### src/rtl/pipe_hazard_ctrl.sv
// Stall/flush/halt sequencer for the 5-stage mips32 pipeline: RAW interlock without
// forwarding, taken-branch squash, HLT drain/freeze, and a stall watchdog.
module pipe_hazard_ctrl #(
   parameter int MAX_STALL = 8,
   parameter int DRAIN_CYC = 3,
   parameter int CNT_W     = 16
) (
   input  logic             clk,
   input  logic             rst_n,
   input  logic [31:0]      id_ir,
   input  logic [31:0]      ex_ir,
   input  logic [31:0]      mem_ir,
   input  logic [31:0]      wb_ir,
   input  logic             mem_cond,
   input  logic             resume,
   output logic             pc_we,
   output logic             if_id_we,
   output logic             if_id_flush,
   output logic             id_ex_bubble,
   output logic             halted,
   output logic             stall_err,
   output logic [CNT_W-1:0] stall_cnt,
   output logic [CNT_W-1:0] flush_cnt
);
   // state      | meaning
   // S_RUN      | normal issue
   // S_STALL    | RAW interlock, IF/ID frozen, bubbles into EX
   // S_DRAIN    | HLT in decode, older instructions retiring
   // S_HALTED   | frozen until resume pulse
   typedef enum logic [1:0] {S_RUN, S_STALL, S_DRAIN, S_HALTED} state_t;

   localparam int SW = $clog2(MAX_STALL + 1);
   localparam int DW = (DRAIN_CYC > 1) ? $clog2(DRAIN_CYC) : 1;
   localparam logic [SW-1:0] C_MAX   = SW'(MAX_STALL);
   localparam logic [DW-1:0] C_DRAIN = DW'(DRAIN_CYC - 1);

   function automatic logic [4:0] f_dst(input logic [31:0] ir);
      logic [5:0] op;
      op = ir[31:26];
      if (op <= 6'd4) return ir[15:11];
      if (op == 6'h08 || op == 6'h0A || op == 6'h0B || op == 6'h0C) return ir[20:16];
      return 5'd0;
   endfunction

   function automatic logic f_match(input logic [4:0] src, input logic [4:0] d0,
                                    input logic [4:0] d1, input logic [4:0] d2);
      return (src != 5'd0) && (src == d0 || src == d1 || src == d2);
   endfunction

   state_t         r_state, w_state_nxt;
   logic [SW-1:0]  r_cons, w_cons_nxt;
   logic [DW-1:0]  r_drain, w_drain_nxt;
   logic           r_err;
   logic [CNT_W-1:0] r_scnt, r_fcnt;

   logic [5:0] w_op_id, w_op_mem;
   logic [4:0] w_d_ex, w_d_mem, w_d_wb;
   logic       w_rs_used, w_rt_used, w_hazard, w_taken, w_inc_s, w_inc_f;

   always_comb begin
      w_op_id   = id_ir[31:26];
      w_op_mem  = mem_ir[31:26];
      w_d_ex    = f_dst(ex_ir);
      w_d_mem   = f_dst(mem_ir);
      w_d_wb    = f_dst(wb_ir);
      w_rs_used = (w_op_id <= 6'd4) || (w_op_id >= 6'h08 && w_op_id <= 6'h0E);
      w_rt_used = (w_op_id <= 6'd4) || (w_op_id == 6'h09);
      w_hazard  = (w_rs_used && f_match(id_ir[25:21], w_d_ex, w_d_mem, w_d_wb)) ||
                  (w_rt_used && f_match(id_ir[20:16], w_d_ex, w_d_mem, w_d_wb));
      w_taken   = mem_cond && (w_op_mem == 6'h0D || w_op_mem == 6'h0E || w_op_mem == 6'h10);
   end

   always_comb begin
      pc_we        = 1'b1;
      if_id_we     = 1'b1;
      if_id_flush  = 1'b0;
      id_ex_bubble = 1'b0;
      w_state_nxt  = r_state;
      w_cons_nxt   = r_cons;
      w_drain_nxt  = r_drain;
      w_inc_s      = 1'b0;
      w_inc_f      = 1'b0;
      if (r_state == S_HALTED) begin
         pc_we        = 1'b0;
         if_id_we     = resume;
         if_id_flush  = resume;
         id_ex_bubble = 1'b1;
         if (resume) w_state_nxt = S_RUN;
      end else if (w_taken) begin
         if_id_flush  = 1'b1;
         id_ex_bubble = 1'b1;
         w_inc_f      = 1'b1;
         w_state_nxt  = S_RUN;
         w_cons_nxt   = '0;
      end else if (r_state == S_DRAIN) begin
         pc_we        = 1'b0;
         if_id_we     = 1'b0;
         id_ex_bubble = 1'b1;
         if (r_drain == '0) w_state_nxt = S_HALTED;
         else               w_drain_nxt = r_drain - DW'(1);
      end else if (w_hazard) begin
         pc_we        = 1'b0;
         if_id_we     = 1'b0;
         id_ex_bubble = 1'b1;
         w_inc_s      = 1'b1;
         w_state_nxt  = S_STALL;
         if (r_state != S_STALL) w_cons_nxt = SW'(1);
         else if (r_cons != C_MAX) w_cons_nxt = r_cons + SW'(1);
      end else begin
         w_cons_nxt  = '0;
         w_state_nxt = S_RUN;
         if (w_op_id == 6'h3F) begin
            pc_we        = 1'b0;
            if_id_we     = 1'b0;
            id_ex_bubble = 1'b1;
            w_drain_nxt  = C_DRAIN;
            w_state_nxt  = S_DRAIN;
         end
      end
      // In reset the datapath must see a frozen PC and a zeroed IF_ID/ID_EX.
      if (!rst_n) begin
         pc_we        = 1'b0;
         if_id_we     = 1'b0;
         if_id_flush  = 1'b1;
         id_ex_bubble = 1'b1;
      end
   end

   always_ff @(posedge clk or negedge rst_n) begin
      if (!rst_n) begin
         r_state <= S_RUN;
         r_cons  <= '0;
         r_drain <= '0;
         r_err   <= 1'b0;
         r_scnt  <= '0;
         r_fcnt  <= '0;
      end else begin
         r_state <= w_state_nxt;
         r_cons  <= w_cons_nxt;
         r_drain <= w_drain_nxt;
         if (w_cons_nxt >= C_MAX) r_err <= 1'b1;
         if (w_inc_s && !(&r_scnt)) r_scnt <= r_scnt + CNT_W'(1);
         if (w_inc_f && !(&r_fcnt)) r_fcnt <= r_fcnt + CNT_W'(1);
      end
   end

   assign halted    = (r_state == S_HALTED);
   assign stall_err = r_err;
   assign stall_cnt = r_scnt;
   assign flush_cnt = r_fcnt;
endmodule

### config.mk
export PLATFORM = asap7
export DESIGN_NAME = pipe_hazard_ctrl
export DESIGN_NICKNAME = d
export VERILOG_FILES = /design/src/rtl/pipe_hazard_ctrl.sv
export SDC_FILE = /design/constraint.sdc
export NUM_CORES = 1
export LEC_CHECK = 0
export BUFFER_PORTS_ARGS = -buffer_cell BUFx3_ASAP7_75t_R
export CAP_MARGIN = 0
export CORE_AREA = 2.5 2.5 12.2 12.4
export CORNER = TC
export DETAILED_ROUTE_END_ITERATION = 10
export DIE_AREA = 0 0 14.7 14.9
export GPL_TIMING_DRIVEN = 0
export PLACE_DENSITY = 0.82
export RECOVER_POWER = 25
export SLEW_MARGIN = 40
export SYNTH_ARGS = -nofsm -noshare
export SYNTH_HDL_FRONTEND = slang
export SYNTH_SLANG_ARGS = --single-unit
### constraint.sdc
# times in ps, capacitances in fF
create_clock -name clk -period 530 [get_ports clk]
set_clock_uncertainty 5 [all_clocks]
set_input_delay 0 -clock clk [delete_from_list [all_inputs] [get_ports clk]]
set_output_delay 0 -clock clk [all_outputs]
set_load 0.5 [all_outputs]
==> impl_metrics.ini, run 1 <==
[final_layout]
layout-drive-gt1-share = 0.467
areaGrowthSynthToFinish_pct = 32.8
antenna_cells = 0
finalNetCount = 632

[setup_path]
worstSetupPathType = reg -> reg
endpoint_kind = flip-flop
reg2reg_depth = 10
crit_arrival_ps = 483
cp.required_ps = 561
critPathLaunch = stall_cnt[1]
r2r_start = stall_cnt[1]
rrSetupSlack_ps = 78
critPathLaunchType = flip-flop
cp_max_fo = 10

[synth]
synth_top_cell_by_area = DFFASRHQNx1
netlist_top_cells_count = INVx1 (58), DFFASRHQNx1 (41), XNOR2x2 (24), AND3x1 (17)
synthArstFlopShare = 1.00
ys_ff_latch = 41
synth_area_leaders = DFFASRHQNx1 (34%), XNOR2x2 (8.5%), INVx1 (5.6%), XOR2x2 (5.3%), AOI22x1 (3.9%)
netlist_area_um2 = 45.1
yosysSeqAreaShare = 0.344
ys.flop_type = DFFASRHQNx1
synth_cell_types = 38
netlist.area_leader.share = 0.344
syn_inst = 332
yosysWarnings = 1
synth.most_common_cell = INVx1
syn-mean-instance-area_um2 = 0.136

[route]
drt-total-wl_um = 1100
ant_nets = 0
viasPerCell = 6.28
drcViolationCount = 0
wl_per_cell_um = 1.92
drt_iter0_drc = 73
firstDrtPassIters = 4
via_count = 3584

[clock_network]
clock_latency_ps = 56
clk_path_buf_depth = 2
tritoncts = done
cts_setup_buffers = 0
h-tree-depth = 2
cts_root_buffer = BUFx2
clock_sinks = 41
numCtsBuffers = 5
clkTransAtPathRegs_ps = 39

[placement]
port_buffers = 105
dp_hpwl_um = 944
place_ws_ps = 84.3
routabilityCongestion = 0.558

[global_routing]
grt_pass1_wl_um = 1730
grt_pass1_vias = 3495
grt_overflow_total = 0
grt_max_degree = 42
track_usage = 0.0594

[sta]
fin_ws_ps = 78.4
fin_crit_sh = 0.852
setup-violations-final = 0
worst_slew_pin_slew_ps = 81.1
rsz0062_at_grt = no
tns_ps = 0
slew_headroom = 0.747
finalCriticalPeriod_ps = 452
fmax_mhz = 2210
hold_viol = 0
maxSlewViolCount = 0

[floorplan]
core_area_um2 = 90.8
die_area_um2 = 219
rows = 35
die_width_um = 14.7
ios = 170
floorplan.initialDensity = 0.497
die_h_um = 14.9

[min_path]
min_path_type = in -> reg
min_path_cells = 6
worstHoldStart = resume

[status]
outcome = complete, no violations

[power]
vdd_drop_max_uv = 2100
power_density_nw_per_um2 = 4560
p_leak_nw = 51.6

[flow_run]
cap_viol_max_count = 0
==> cell usage in the layout, fill, tap and decap left out, types with 12 or more instances in the layout <==
master | netlist | final
OA211x2 | 15 | 15
DFFASRHQNx1 | 41 | 41
AND2x2 | 14 | 14
INVx1 | 58 | 58
XNOR2x2 | 24 | 24
OR3x1 | 14 | 14
TIEHIx1 | 1 | 41
BUFx2 | 2 | 24
AND3x1 | 17 | 17
XOR2x2 | 15 | 15
BUFx3 | 2 | 106
AOI22x1 | 12 | 12
==> cell type report <==
| type | instances | area (µm²) |
|---|---|---|
| Clock buffer | 6 | 0.539 |
| Timing Repair Buffer | 121 | 10.3 |
| Tie cell | 41 | 1.79 |
| Clock inverter | 2 | 0.160 |
| Buffer | 6 | 0.612 |
| Inverter | 58 | 2.54 |
| Sequential cell | 41 | 15.5 |
| Multi-Input combinational cell | 226 | 26.4 |
| Fill cell | 521 | 30.9 |
| Tap cell | 70 | 2.04 |
==> power by group <==
part / switching, mW / total (mW) / internal, mW
sequential: 0.0177 / 0.103 / 0.0853
combinational: 0.0545 / 0.122 / 0.0671
clock: 0.0314 / 0.0490 / 0.0176
total: 0.104 / 0.274 / 0.170
==> flip-flops by register name, indices dropped and copies added, names as in the netlist <==
signal	count
flush_cnt	16
r_cons	4
r_drain	2
r_state	2
stall_cnt	16
stall_err	1
==> path summary, 6_finish.rpt <==
path,end
max,stall_cnt[13]
min,r_state[0]
max reg2reg,stall_cnt[13]
min reg2reg,stall_cnt[15]
max in group asynchronous,flush_cnt[10]
min in group asynchronous,stall_cnt[12]
==> critical path, stage by stage (launching register included) <==
cell         delay, ps
DFFASRHQNx1         85
OR5x1               63
OR4x1               45
OR2x2               25
BUFx3               25
OR4x1               47
OA211x2             39
NAND2x2             20
BUFx6f              29
OR3x1               24
XNOR2x1             23
==> cells by family after synthesis <==
| kind of cell | Yosys count | share of synthesized area |
|---|---|---|
| other cells | 1 | 0.000969 |
| compound gates | 63 | 0.166 |
| flops | 41 | 0.344 |
| buf+inv | 64 | 0.0698 |
| xor+xnor | 46 | 0.166 |
| simple gates | 116 | 0.251 |
| fa+ha+maj | 1 | 0.00291 |
==> through the flow <==
stage	util	instances	total power [mW]	area, µm²	hold slack (ps)
after floorplan	-	372	0.178	46.9	-26.2
after detailed placement	0.640	547	0.224	58.1	19.5
after global routing	0.660	571	0.286	60.0	7.02
after CTS	0.657	567	0.275	59.7	7.15
final	0.660	571	0.274	60.0	8.60
after global placement	0.640	547	0.222	58.1	19.8
==> repair_timing <==
item / in CTS / in global routing
hold endpoints to repair: 45 / 11
hold buffers: 12 / 2
resized for setup: 0 / 0
==> routing by layer <==
metal / share of wire / vias up / global-route usage / wire, µm
M3: 0.43 / 244 / 0.105 / 470
M5: 0.034 / 0 / 0.0148 / 37
M4: 0.20 / 35 / 0.0598 / 220
M6: 0 / 0 / 0 / 0
M7: 0 / - / 0 / 0
M1: - / 1433 / - / -
M2: 0.34 / 1872 / 0.115 / 370
No activity file was read; power rests on OpenSTA's default activity.
==> run 2: changes to the inputs <==
ABC_AREA = 1   (was default)
CORE_AREA = 2.5 2.5 13.3 13.5   (was 2.5 2.5 12.2 12.4)
DIE_AREA = 0 0 15.8 16   (was 0 0 14.7 14.9)
PLACE_DENSITY = 0.83   (was 0.82)
==> run 2 against run 1 <==
  * Synthesized cell count up 47%
  * Register-to-register slack gained 15 ps
  * Die area rose by 15%
  * Power up 22%
  * Area after synthesis increased by 32%
  * Cell area rose by 23%
  * Cell count grew 27%
  * Worst hold slack worse by 5.2 ps
  * Clock power increased by 12%
  * Critical path type unchanged
  * Critical endpoint is now stall_cnt[8]
  * Largest cell class unchanged
==> impl_metrics.ini, run 2 <==
[floorplan]
die_width_um = 15.8
die_area_um2 = 253
floorplan.initialDensity = 0.513
core_area_um2 = 116
rows = 40
ios = 170
die_h_um = 16

[setup_path]
worstSetupPathType = reg -> reg
cp.required_ps = 563
cpMostUsedCell = NOR2x1
slowest_stage = DFFASRHQNx1
critPathLaunchType = flip-flop
endpoint_kind = flip-flop
path_cells = NOR2x1 -> NAND2x1 -> NOR2x1 -> NAND2x1 -> NOR2x1 -> NAND2x1 -> NOR2x1 -> NAND2x1 -> NOR2x1 -> AND3x1 -> AOI21x1 -> NAND2x2 -> BUFx12f -> BUFx12f -> OAI21x1
cpPeakStageDelay_ps = 80
rrSetupSlack_ps = 94
crit_arrival_ps = 469
cp_max_fo = 10

[final_layout]
fin_util = 0.638
layout-drive-gt1-share = 0.318
regArea_um2 = 15.5
antenna_cells = 0
finalNetCount = 779
areaGrowthSynthToFinish_pct = 24.3
layout_commonest_cell = BUFx3
layout_common_cells = BUFx3 (100), INVx1 (91), NAND2x1 (64)
multi_input_area_um2 = 38.1
fin_area_um2 = 74.0
n_fill_cell = 584

[synth]
ys.flop_type = DFFASRHQNx1
synth_area_leaders = DFFASRHQNx1 (26%), NAND3x1 (11%), NAND2x1 (9.4%), OAI21x1 (7.8%), XOR2x2 (7.8%)
synth_cell_types = 32
yosysWarnings = 1
synth.most_common_cell = INVx1
synth_top_cell_by_area = DFFASRHQNx1
ys_ff_latch = 41
yosysSeqAreaShare = 0.261
netlist_area_um2 = 59.5
syn_inst = 489
synthArstFlopShare = 1.00
syn-mean-instance-area_um2 = 0.122
netlist.area_leader.share = 0.261
netlist_top_cells_count = INVx1 (91), NAND2x1 (64), NAND3x1 (42), NOR2x1 (42), DFFASRHQNx1 (41)

[route]
wl_m4_um = 170
drt_iter0_drc = 58
ant_nets = 0
drcViolationCount = 0
drt-total-wl_um = 1280
m3_length_um = 593
viasPerCell = 6.06
wl_per_cell_um = 1.75
firstDrtPassIters = 5
wl_m2_um = 427
via_count = 4415

[power]
vdd_drop_max_uv = 3980
finalPower_mw = 0.335
power_density_nw_per_um2 = 4520
p_leak_nw = 61.1

[global_routing]
grt_pass1_vias = 4422
grt_overflow_total = 0
track_usage = 0.0619
grt_max_degree = 42
grt_pass1_wl_um = 2100

[sta]
rsz0062_at_grt = no
finalCriticalPeriod_ps = 436
setup-violations-final = 0
slew_headroom = 0.744
worst_slew_pin_slew_ps = 81.8
hold_viol = 0
tns_ps = 0
fin_crit_sh = 0.823
maxSlewViolCount = 0
fmax_mhz = 2290

[clock_network]
cts_root_buffer = BUFx4
numCtsBuffers = 5
h-tree-depth = 2
clock_sinks = 41
clock_latency_ps = 56
clkTransAtPathRegs_ps = 23
tritoncts = done
clk_path_buf_depth = 2
cts_resized = 0

[min_path]
min_path_type = in -> reg

[placement]
port_buffers = 101
place_area_um2 = 72.4
routabilityCongestion = 0.555
dp_hpwl_um = 1130

[flow_run]
cap_viol_max_count = 0

[status]
outcome = complete, no violations
[run 2: worst max-delay path: cells and delay by family, from the launching register on]
kind / cells / cell delay (ps)
DFF: 1 / 80
AOI/OAI and AO/OA: 2 / 41
and+or+nand+nor: 11 / 242
buffers and inverters: 2 / 46
[run 2: cells by family (layout without fill, tap and decap cells)]
kind of cell / Yosys count / count (layout) / synth area share
other: 1 / 41 / 0.000735
AND/OR/NAND/NOR: 220 / 220 / 0.399
AO/OA/AOI/OAI: 82 / 82 / 0.150
XOR/XNOR: 34 / 34 / 0.0923
buffers and inverters: 111 / 230 / 0.0975
flip-flops: 41 / 41 / 0.261
[run 2: area by class of cell]
cell class                      count  share of cell area
Buffer                             11              0.0175
Timing Repair Buffer              111               0.129
Inverter                          100              0.0609
Tap cell                           80              0.0315
Clock buffer                        7              0.0102
Clock inverter                      1            0.000985
Tie cell                           41              0.0242
Sequential cell                    41               0.210
Multi-Input combinational cell    336               0.515
[run 2: where the power goes]
part | total, mW | switching [mW] | internal, mW
Combinational | 0.173 | 0.0903 | 0.0830
Sequential | 0.106 | 0.0152 | 0.0911
Clock | 0.0551 | 0.0291 | 0.0260
[run 2: metal layers]
| layer | GRT usage | vias up | share of wire |
|---|---|---|---|
| M7 | 0 | - | 0 |
| M2 | 0.121 | 2315 | 0.33 |
| M1 | - | 1814 | - |
| M3 | 0.121 | 233 | 0.46 |
| M6 | 0 | 0 | 0 |
| M4 | 0.0354 | 53 | 0.13 |
| M5 | 0.0261 | 0 | 0.067 |
[run 2: through the flow]
stage | worst slack [ps] | instances | hold WS (ps)
2_1_floorplan | 129 | 529 | -26.2
3_3_place_gp | 104 | 710 | 18.2
3_5_place_dp | 93.8 | 710 | 19.0
4_1_cts | 94.2 | 723 | 1.16
5_1_grt | 74.9 | 728 | 3.41
6_report | 93.7 | 728 | 3.39
[run 2: timing repair]
action | CTS | global route
hold endpoints to repair | 45 | 8
hold buffers | 5 | 3
setup buffers | 0 | 0
[run 2: path summary, 6_finish.rpt]
check	start	to	depth (start not counted)
worst min register to register	stall_err	stall_err	1
min in group asynchronous	rst_n	stall_cnt[4]	6
worst min-delay path	mem_cond	r_state[1]	5
worst max-delay path	stall_cnt[0]	stall_cnt[8]	15
worst max register to register	stall_cnt[0]	stall_cnt[8]	15
max in group asynchronous	rst_n	flush_cnt[7]	8
==> run 3: changes to the inputs <==
ABC_AREA = 0   (was 1)
CORE_AREA = 2.5 2.5 12.2 12.4   (was 2.5 2.5 13.3 13.5)
DIE_AREA = 0 0 14.7 14.9   (was 0 0 15.8 16)
PLACE_DENSITY = 0.82   (was 0.83)
clock period = 410 ps   (was 530 ps; I/O delays follow)
==> run 3 against run 2 <==
  * Worst hold slack improved by 6.3 ps
  * First-iteration DRC count increased by 76%
  * Sequential power increased by 23%
  * Wire length decreased by 11%
  * Maximum frequency increased by 8.6%
  * Critical path depth decreased by 6
  * Sequential cell count unchanged
  * Clock-buffer cell count unchanged
  * Largest cell class unchanged
  * Largest power group unchanged
  * Highest routed layer unchanged
==> impl_metrics.ini, run 3 (synthesized netlist as in run 1, its figures left out) <==
[status]
outcome = complete, no violations

[power]
p_leak_nw = 53.7
vdd_drop_max_uv = 2750
power_density_nw_per_um2 = 6090

[final_layout]
multi_input_area_um2 = 26.5
antenna_cells = 0
fin_area_um2 = 61.0
layout-drive-gt1-share = 0.475
layout_common_cells = BUFx3 (112), INVx1 (58), DFFASRHQNx1 (41), TIEHIx1 (41), BUFx2 (25)
areaGrowthSynthToFinish_pct = 35.0
finalNetCount = 640
layout_commonest_cell = BUFx3
n_fill_cell = 478
regArea_um2 = 15.5

[clock_network]
cts_root_buffer = BUFx2
clk_path_buf_depth = 2
h-tree-depth = 2
clock_latency_ps = 56
clock_sinks = 41
clkTransAtPathRegs_ps = 41
numCtsBuffers = 5
tritoncts = done

[global_routing]
grt_pass1_wl_um = 1770
grt_max_degree = 42
grt_pass1_vias = 3539
grt_overflow_total = 0
track_usage = 0.0612

[sta]
fin_hold_ws_ps = 9.65
worst_slew_pin_slew_ps = 84.5
maxSlewViolCount = 0
setup-violations-final = 0
fin_crit_sh = 0.980
slew_headroom = 0.736
fmax_mhz = 2490
finalCriticalPeriod_ps = 402
hold_viol = 0

[flow_run]
cap_viol_max_count = 0

[route]
drcViolationCount = 0
ant_nets = 0
via_count = 3705
firstDrtPassIters = 4
wl_per_cell_um = 1.95
viasPerCell = 6.40
drt-total-wl_um = 1130
drt_iter0_drc = 102

[floorplan]
die_width_um = 14.7
ios = 170
core_area_um2 = 90.8
floorplan.initialDensity = 0.497
die_area_um2 = 219
rows = 35
die_h_um = 14.9

[setup_path]
endpoint_kind = flip-flop
critPathLaunchType = flip-flop
r2r_end = stall_cnt[12]
critPathLaunch = stall_cnt[3]
endpoint = stall_cnt[12]
cp.required_ps = 442
rrSetupSlack_ps = 8
reg2reg_depth = 9
r2r_start = stall_cnt[3]
crit_arrival_ps = 433
cp_max_fo = 8
worstSetupPathType = reg -> reg

[placement]
routabilityCongestion = 0.561
dp_hpwl_um = 955
place_area_um2 = 58.2
port_buffers = 105

[min_path]
min_path_type = in -> reg
==> run 3: worst min path at each step <==
stage | startpoint | to | cells past startpoint
after floorplan | rst_n | flush_cnt[0] | 0
after global placement | rst_n | stall_cnt[12] | 1
after detailed placement | rst_n | stall_cnt[12] | 1
after CTS | id_ir[27] | r_state[1] | 5
after global routing | resume | r_state[0] | 6
final | resume | r_state[0] | 6
==> run 3: per-stage QoR <==
stage / std cells / setup TNS [ps] / power, mW / setup WS, ps / util
floorplan: 372 / -45.0 / 0.230 / -10.3 / -
global placement: 547 / -198 / 0.287 / -30.0 / 0.640
detailed placement: 547 / -214 / 0.289 / -31.5 / 0.640
CTS: 572 / 0 / 0.372 / 1.42 / 0.665
global route: 579 / -0.593 / 0.386 / -0.593 / 0.671
finish: 579 / 0 / 0.371 / 8.21 / 0.671
==> run 3: routing by layer <==
layer	track usage	wire length, µm
M2	0.113	365
M3	0.115	509
M4	0.0594	223
M5	0.0142	33
M6	0	0
M7	0	0
==> run 3: final cells by class <==
type,instances,share of cell area
Buffer,5,0.00861
Clock buffer,7,0.0127
Clock inverter,1,0.00144
Inverter,58,0.0416
Multi-Input combinational cell,226,0.435
Sequential cell,41,0.255
Tap cell,70,0.0335
Tie cell,41,0.0294
Timing Repair Buffer,130,0.183
==> run 3: critical path, cell delays in order, from the launching register on <==
cell and delay [ps]:
DFFASRHQNx1 73, OR5x1 55, OR4x1 46, OR2x6 34, OR4x1 42, OA211x2 37
NAND2x2 20, BUFx6f 25, OR3x1 21, XNOR2x1 23
==> run 3: where the power goes <==
group          switching, mW  internal [mW]
logic                 0.0754         0.0912
clock network         0.0405         0.0340
registers             0.0200          0.110
total                  0.136          0.235
==> run 3: repair_timing <==
action	in CTS	in global routing
gates resized for setup	0	1
pin swaps	2	5
hold buffers	11	4
setup buffers	6	2
hold endpoints to repair	45	7
setup endpoints to repair	15	8
